### src/rtl/audio_level_meter.sv
// Windowed audio level meter: per-window peak magnitude, LED thermometer bar with clip flag,
// and a peak-hold display value that decays once the hold period expires.
module audio_level_meter #(
  parameter int unsigned WINDOW       = 2048,
  parameter int unsigned HOLD_WINDOWS = 24,
  parameter int unsigned DECAY_SHIFT  = 3,
  parameter logic [15:0] CLIP_THRESH  = 16'd32000
) (
  input  logic        clk_i,
  input  logic        rst_i,
  input  logic        data_mic_valid_i,
  input  logic [15:0] data_mic_i,
  output logic [15:0] level_o,
  output logic        level_valid_o,
  output logic [15:0] peak_o,
  output logic [15:0] bar_o
);

  localparam int unsigned CNT_W  = $clog2(WINDOW);
  localparam int unsigned HOLD_W = $clog2(HOLD_WINDOWS + 1);

  typedef enum logic [1:0] {
    ST_IDLE,
    ST_HOLD,
    ST_DECAY
  } state_e;

  logic [CNT_W-1:0]  cnt_q;
  logic [15:0]       run_max_q;
  logic              run_clip_q;
  logic [15:0]       level_q;
  logic [15:0]       bar_q;
  logic              level_valid_q;

  state_e            state_q, state_d;
  logic [15:0]       peak_q, peak_d;
  logic [HOLD_W-1:0] hold_cnt_q, hold_cnt_d;

  logic [15:0] mag;
  logic        last_sample;
  logic [15:0] win_max;
  logic        win_clip;
  logic [14:0] therm;

  // -32768 has no positive twin in 16 bits, so it saturates to full scale.
  always_comb begin
    mag = data_mic_i;
    if (data_mic_i[15]) begin
      if (data_mic_i == 16'h8000) begin
        mag = 16'd32767;
      end else begin
        mag = 16'(~data_mic_i + 16'd1);
      end
    end
  end

  assign last_sample = (cnt_q == CNT_W'(WINDOW - 1));
  assign win_max     = (mag > run_max_q) ? mag : run_max_q;
  assign win_clip    = run_clip_q | (mag >= CLIP_THRESH);

  // Bit gi lights when the level reaches 2**gi.
  generate
    for (genvar gi = 0; gi < 15; gi++) begin : g_therm
      assign therm[gi] = |win_max[15:gi];
    end
  endgenerate

  always_ff @(posedge clk_i) begin
    if (rst_i) begin
      cnt_q         <= '0;
      run_max_q     <= '0;
      run_clip_q    <= 1'b0;
      level_q       <= '0;
      bar_q         <= '0;
      level_valid_q <= 1'b0;
    end else begin
      level_valid_q <= 1'b0;
      if (data_mic_valid_i) begin
        if (last_sample) begin
          cnt_q         <= '0;
          run_max_q     <= '0;
          run_clip_q    <= 1'b0;
          level_q       <= win_max;
          bar_q         <= {win_clip, therm};
          level_valid_q <= 1'b1;
        end else begin
          cnt_q      <= cnt_q + CNT_W'(1);
          run_max_q  <= win_max;
          run_clip_q <= win_clip;
        end
      end
    end
  end

  logic [15:0] step;
  logic [15:0] decayed;
  logic [15:0] decay_val;

  always_comb begin
    step = peak_q >> DECAY_SHIFT;
    if (step == 16'd0) begin
      step = 16'd1;
    end
  end

  assign decayed   = (peak_q > step) ? (peak_q - step) : 16'd0;
  assign decay_val = (level_q > decayed) ? level_q : decayed;

  always_comb begin
    state_d    = state_q;
    peak_d     = peak_q;
    hold_cnt_d = hold_cnt_q;
    if (level_valid_q) begin
      if ((level_q >= peak_q) && (level_q != 16'd0)) begin
        peak_d     = level_q;
        hold_cnt_d = HOLD_W'(HOLD_WINDOWS);
        state_d    = ST_HOLD;
      end else if (level_q < peak_q) begin
        case (state_q)
          ST_HOLD: begin
            hold_cnt_d = hold_cnt_q - HOLD_W'(1);
            if (hold_cnt_q == HOLD_W'(1)) begin
              state_d = ST_DECAY;
            end
          end
          ST_DECAY: begin
            peak_d = decay_val;
            if (decay_val == 16'd0) begin
              state_d = ST_IDLE;
            end
          end
          default: begin
            state_d = state_q;
          end
        endcase
      end
    end
  end

  always_ff @(posedge clk_i) begin
    if (rst_i) begin
      state_q    <= ST_IDLE;
      peak_q     <= '0;
      hold_cnt_q <= '0;
    end else begin
      state_q    <= state_d;
      peak_q     <= peak_d;
      hold_cnt_q <= hold_cnt_d;
    end
  end

  assign level_o       = level_q;
  assign level_valid_o = level_valid_q;
  assign peak_o        = peak_q;
  assign bar_o         = bar_q;

endmodule
### config.mk
export PLATFORM = asap7
export DESIGN_NAME = audio_level_meter
export DESIGN_NICKNAME = d
export VERILOG_FILES = /design/src/rtl/audio_level_meter.sv
export SDC_FILE = /design/constraint.sdc
export NUM_CORES = 1
export LEC_CHECK = 0
export BUFFER_PORTS_ARGS = -buffer_cell BUFx4_ASAP7_75t_R
export CELL_PAD_IN_SITES_DETAIL_PLACEMENT = 1
export CELL_PAD_IN_SITES_GLOBAL_PLACEMENT = 2
export CORE_ASPECT_RATIO = 1.4
export CORE_UTILIZATION = 36
export CORNER = BC
export CTS_CLUSTER_DIAMETER = 50
export DETAILED_ROUTE_END_ITERATION = 6
export GPL_ROUTABILITY_DRIVEN = 0
export PLACE_DENSITY = 0.76
export REMOVE_ABC_BUFFERS = 1
export SLEW_MARGIN = 40
export SYNTH_ARGS = -nofsm -noshare
export SYNTH_HDL_FRONTEND = slang
export SYNTH_SLANG_ARGS = --single-unit
### constraint.sdc
# times in ps, capacitances in fF
create_clock -name clk_i -period 440 [get_ports clk_i]
set_input_delay 22 -clock clk_i [delete_from_list [all_inputs] [get_ports clk_i]]
set_output_delay 22 -clock clk_i [all_outputs]
set_load 1 [all_outputs]
==> metrics.cfg <==
[setup_path]
path_buf_inv = 2
critPathMaxStageDelay_ps = 48
slowest_stage = DFFHQNx1
cp-startpoint = peak_o[0]$_SDFFE_PP0P_
r2r_start = peak_o[0]$_SDFFE_PP0P_
crit_family = compound AO/OA/AOI/OAI gates
cp-end-kind = flip-flop
crit_arrival_ps = 487
path_class = flip-flop to flip-flop
crit_fanout = 6
cp_common_cell = AO21x1
worstPathCellList = AND5x1, AO32x1, FAx1, AO21x1, AO221x1, AO222x2, AO31x2, AO21x1, XNOR2x2, AO21x1, OA211x2, OA211x2, AO22x2, BUFx6f, BUFx6f, NOR2x1, AO21x1, OA211x2
critPathLaunchType = flip-flop
cp_data_required_time_ps = 482

[grt]
grt_first_pass_wirelength_um = 4040
grt_pass1_vias = 7780
grt_use_total_pct = 8.78
grt_max_degree = 42
overflow = 0

[sta]
finClkSkew_ps = 3.65
setup_violations = 5
fmax_mhz = 2250
fin_ws_ps = -4.33
maxSlewViolCount = 0
rsz0062_at_grt = true
worst_pin_slew_ps = 127
slew_headroom_pct = 60.4
whs_ps = 6.11
finalCriticalPeriod_ps = 444
timing.final.crit_share_pct = 101
setup_tns_ps = -15.8
final_hold_viol_count = 0

[synthesis]
seq_area_frac_synth_pct = 23.6
async_flop_share_pct = 0
ys.flop_type = DFFHQNx1
synth-seq-cells = 84
ys_types = 42
syn-cell-area_um2 = 104
synth_warnings = 1
synthCells = 858
avgSynthCellArea_um2 = 0.121

[floorplanning]
core_area_um2 = 286
die-height_um = 22.1
ios = 68
die_w_um = 16.4
rows = 74
die_area_um2 = 362
start_util_pct = 36.3

[finish]
stdcell_area_um2 = 120
syn_to_final_growth_pct = 15.6
final_core_util_pct = 42.0
mostFrequentLayoutCells = INVx1 (89), DFFHQNx1 (84), BUFx3 (77), BUFx4 (76), AO21x1 (73)
fin_cells = 1112
antenna_cells = 0
drive_gt1_share_pct = 40.6
final_nets = 979
final_common_cell = INVx1

[route]
drt_iter0_markers = 183
drt_pre_antenna_iters = 4
ant_nets = 0
m3_wirelength_um = 1550
vias = 8155
routedWlPerCell_um = 2.39
drc = 0
wl_um = 2660
top_layer_used = M5
m2Wirelength_um = 951
routed_via_density = 7.33
wl_m4_um = 104

[clocking]
htreeDepth = 3
clockBufferDepth = 2
clkTransAtPathRegs_ps = 20
clock-sinks = 84
insertion_delay_ps = 49
cts_tree = done
cts_buffers = 9
clockRootBuffer = BUFx4

[run_status]
violations = negative setup slack
status = complete, but fails checks

[power]
swShare_pct = 29.5
power.share.sequential_pct = 45.8
p_leak_uw = 0.0893
p_int_uw = 469
netSwitchingPower_uw = 196
peakVddDrop_mv = 1.66
pwr-share-comb_pct = 23.6
p_clk_share_pct = 30.6
power_density_nw_per_um2 = 5540

[place]
numPortBuffers = 67
dpl.hpwl_um = 2190
placed_area_um2 = 118
placed_cells = 1091

[worst_hold_path]
min_from = rst_i
hold_path.class = input port to flip-flop

[job]
maxCapViolations = 0

[layout make-up]
type	count	area, um^2
inverter	90	3.97
sequential	84	24.5
multi-input combinational	620	70.4
clock buffer	13	1.62
tap	148	4.32
fill	1868	166
timing repair buffer	154	14.9
clock inverter	3	0.496
[what timing repair did]
| item | in CTS | in global routing |
|---|---|---|
| setup buffers | 0 | 3 |
| hold buffers | 1 | 0 |
| setup endpoints to repair | 0 | 16 |
| resized for setup | 0 | 2 |
| hold endpoints to repair | 12 | 0 |
[Yosys cell counts (2+ instances only)]
library cell | n | share of area [%]
AND3x1 | 34 | 2.9
OR4x1 | 9 | 0.88
NAND2x1 | 55 | 4.6
AO211x2 | 4 | 0.90
NOR2x1 | 36 | 3.0
BUFx2 | 57 | 4.0
NOR3x1 | 2 | 0.31
OR3x1 | 27 | 2.3
BUFx6f | 4 | 0.56
AOI21x1 | 16 | 1.8
MAJx2 | 11 | 1.4
AND5x1 | 12 | 1.3
AO21x2 | 2 | 0.20
INVx1 | 89 | 3.7
OA22x2 | 3 | 0.42
OAI21x1 | 23 | 2.6
AO32x1 | 9 | 1.0
OA31x2 | 5 | 1.1
AO22x1 | 13 | 1.6
AND4x1 | 24 | 2.4
OR5x1 | 9 | 1.0
OAI22x1 | 24 | 3.4
AND2x2 | 48 | 4.0
AOI211x1 | 14 | 2.4
DFFHQNx1 | 84 | 24
XOR2x2 | 11 | 1.7
OA211x2 | 50 | 5.6
AOI22x1 | 3 | 0.42
BUFx3 | 2 | 0.17
OR2x2 | 16 | 1.3
XNOR2x2 | 42 | 6.5
AO221x1 | 8 | 1.1
OA21x2 | 16 | 1.6
AO31x2 | 7 | 1.6
NAND3x1 | 10 | 1.5
AO21x1 | 73 | 6.1
[power by group through the flow]
stage          Combinational, uW  Clock [uW]  Sequential, uW
6_report                     157         204             305
3_3_place_gp                 157           0             316
3_5_place_dp                 157           0             316
2_1_floorplan                108           0             315
4_1_cts                      158         206             305
5_1_grt                      164         213             305
[flip-flops by register name, indices dropped and copies added, names as in the netlist]
register,count
cnt_q,11
level_o,16
level_valid_o,1
run_max_q,16
hold_cnt_q,5
peak_o,16
run_clip_q,1
bar_o,16
state_q,2
[metrics by stage]
stage               setup slack (ps)  power (uW)
finish                         -4.33         666
global route                   -11.7         682
CTS                            0.220         668
detailed placement             -16.2         473
global placement               -13.2         473
floorplan                      -90.1         423
[final timing paths]
path,end,slack (ps),cells after the start
worst max-delay path,peak_o[12]$_SDFFE_PP0P_,-4,18
worst min-delay path,hold_cnt_q[0]$_SDFFE_PP0P_,6,3
worst max register to register,peak_o[12]$_SDFFE_PP0P_,-4,18
worst min register to register,bar_o[9]$_SDFFE_PP0P_,37,1
[per-layer routing]
metal | vias up | GRT usage, %
M1 | 3271 | -
M2 | 4613 | 16.6
M3 | 231 | 21.9
M4 | 40 | 1.38
M5 | 0 | 1.85
M6 | 0 | 0
M7 | - | 0
[worst register-to-register path, stage delays in order, from the launching register on]
cell	delay, ps
DFFHQNx1	48
AND5x1	35
AO32x1	28
FAx1	23
AO21x1	22
AO221x1	26
AO222x2	35
AO31x2	22
AO21x1	22
XNOR2x2	23
AO21x1	16
OA211x2	25
OA211x2	22
AO22x2	24
BUFx6f	16
BUFx6f	15
NOR2x1	7
AO21x1	12
OA211x2	18
[cells by family (layout without fill, tap and decap cells)]
kind of cell / count (synthesis) / in the layout / synth area share, %
AOI/OAI and AO/OA: 272 / 272 / 32.1
xor gates and xnor gates: 53 / 53 / 8.18
adders and majority gates: 12 / 12 / 1.59
buffers and inverters: 154 / 260 / 8.80
and+or+nand+nor: 283 / 283 / 25.8
DFF: 84 / 84 / 23.6
Power figures use the tool's default switching activity.
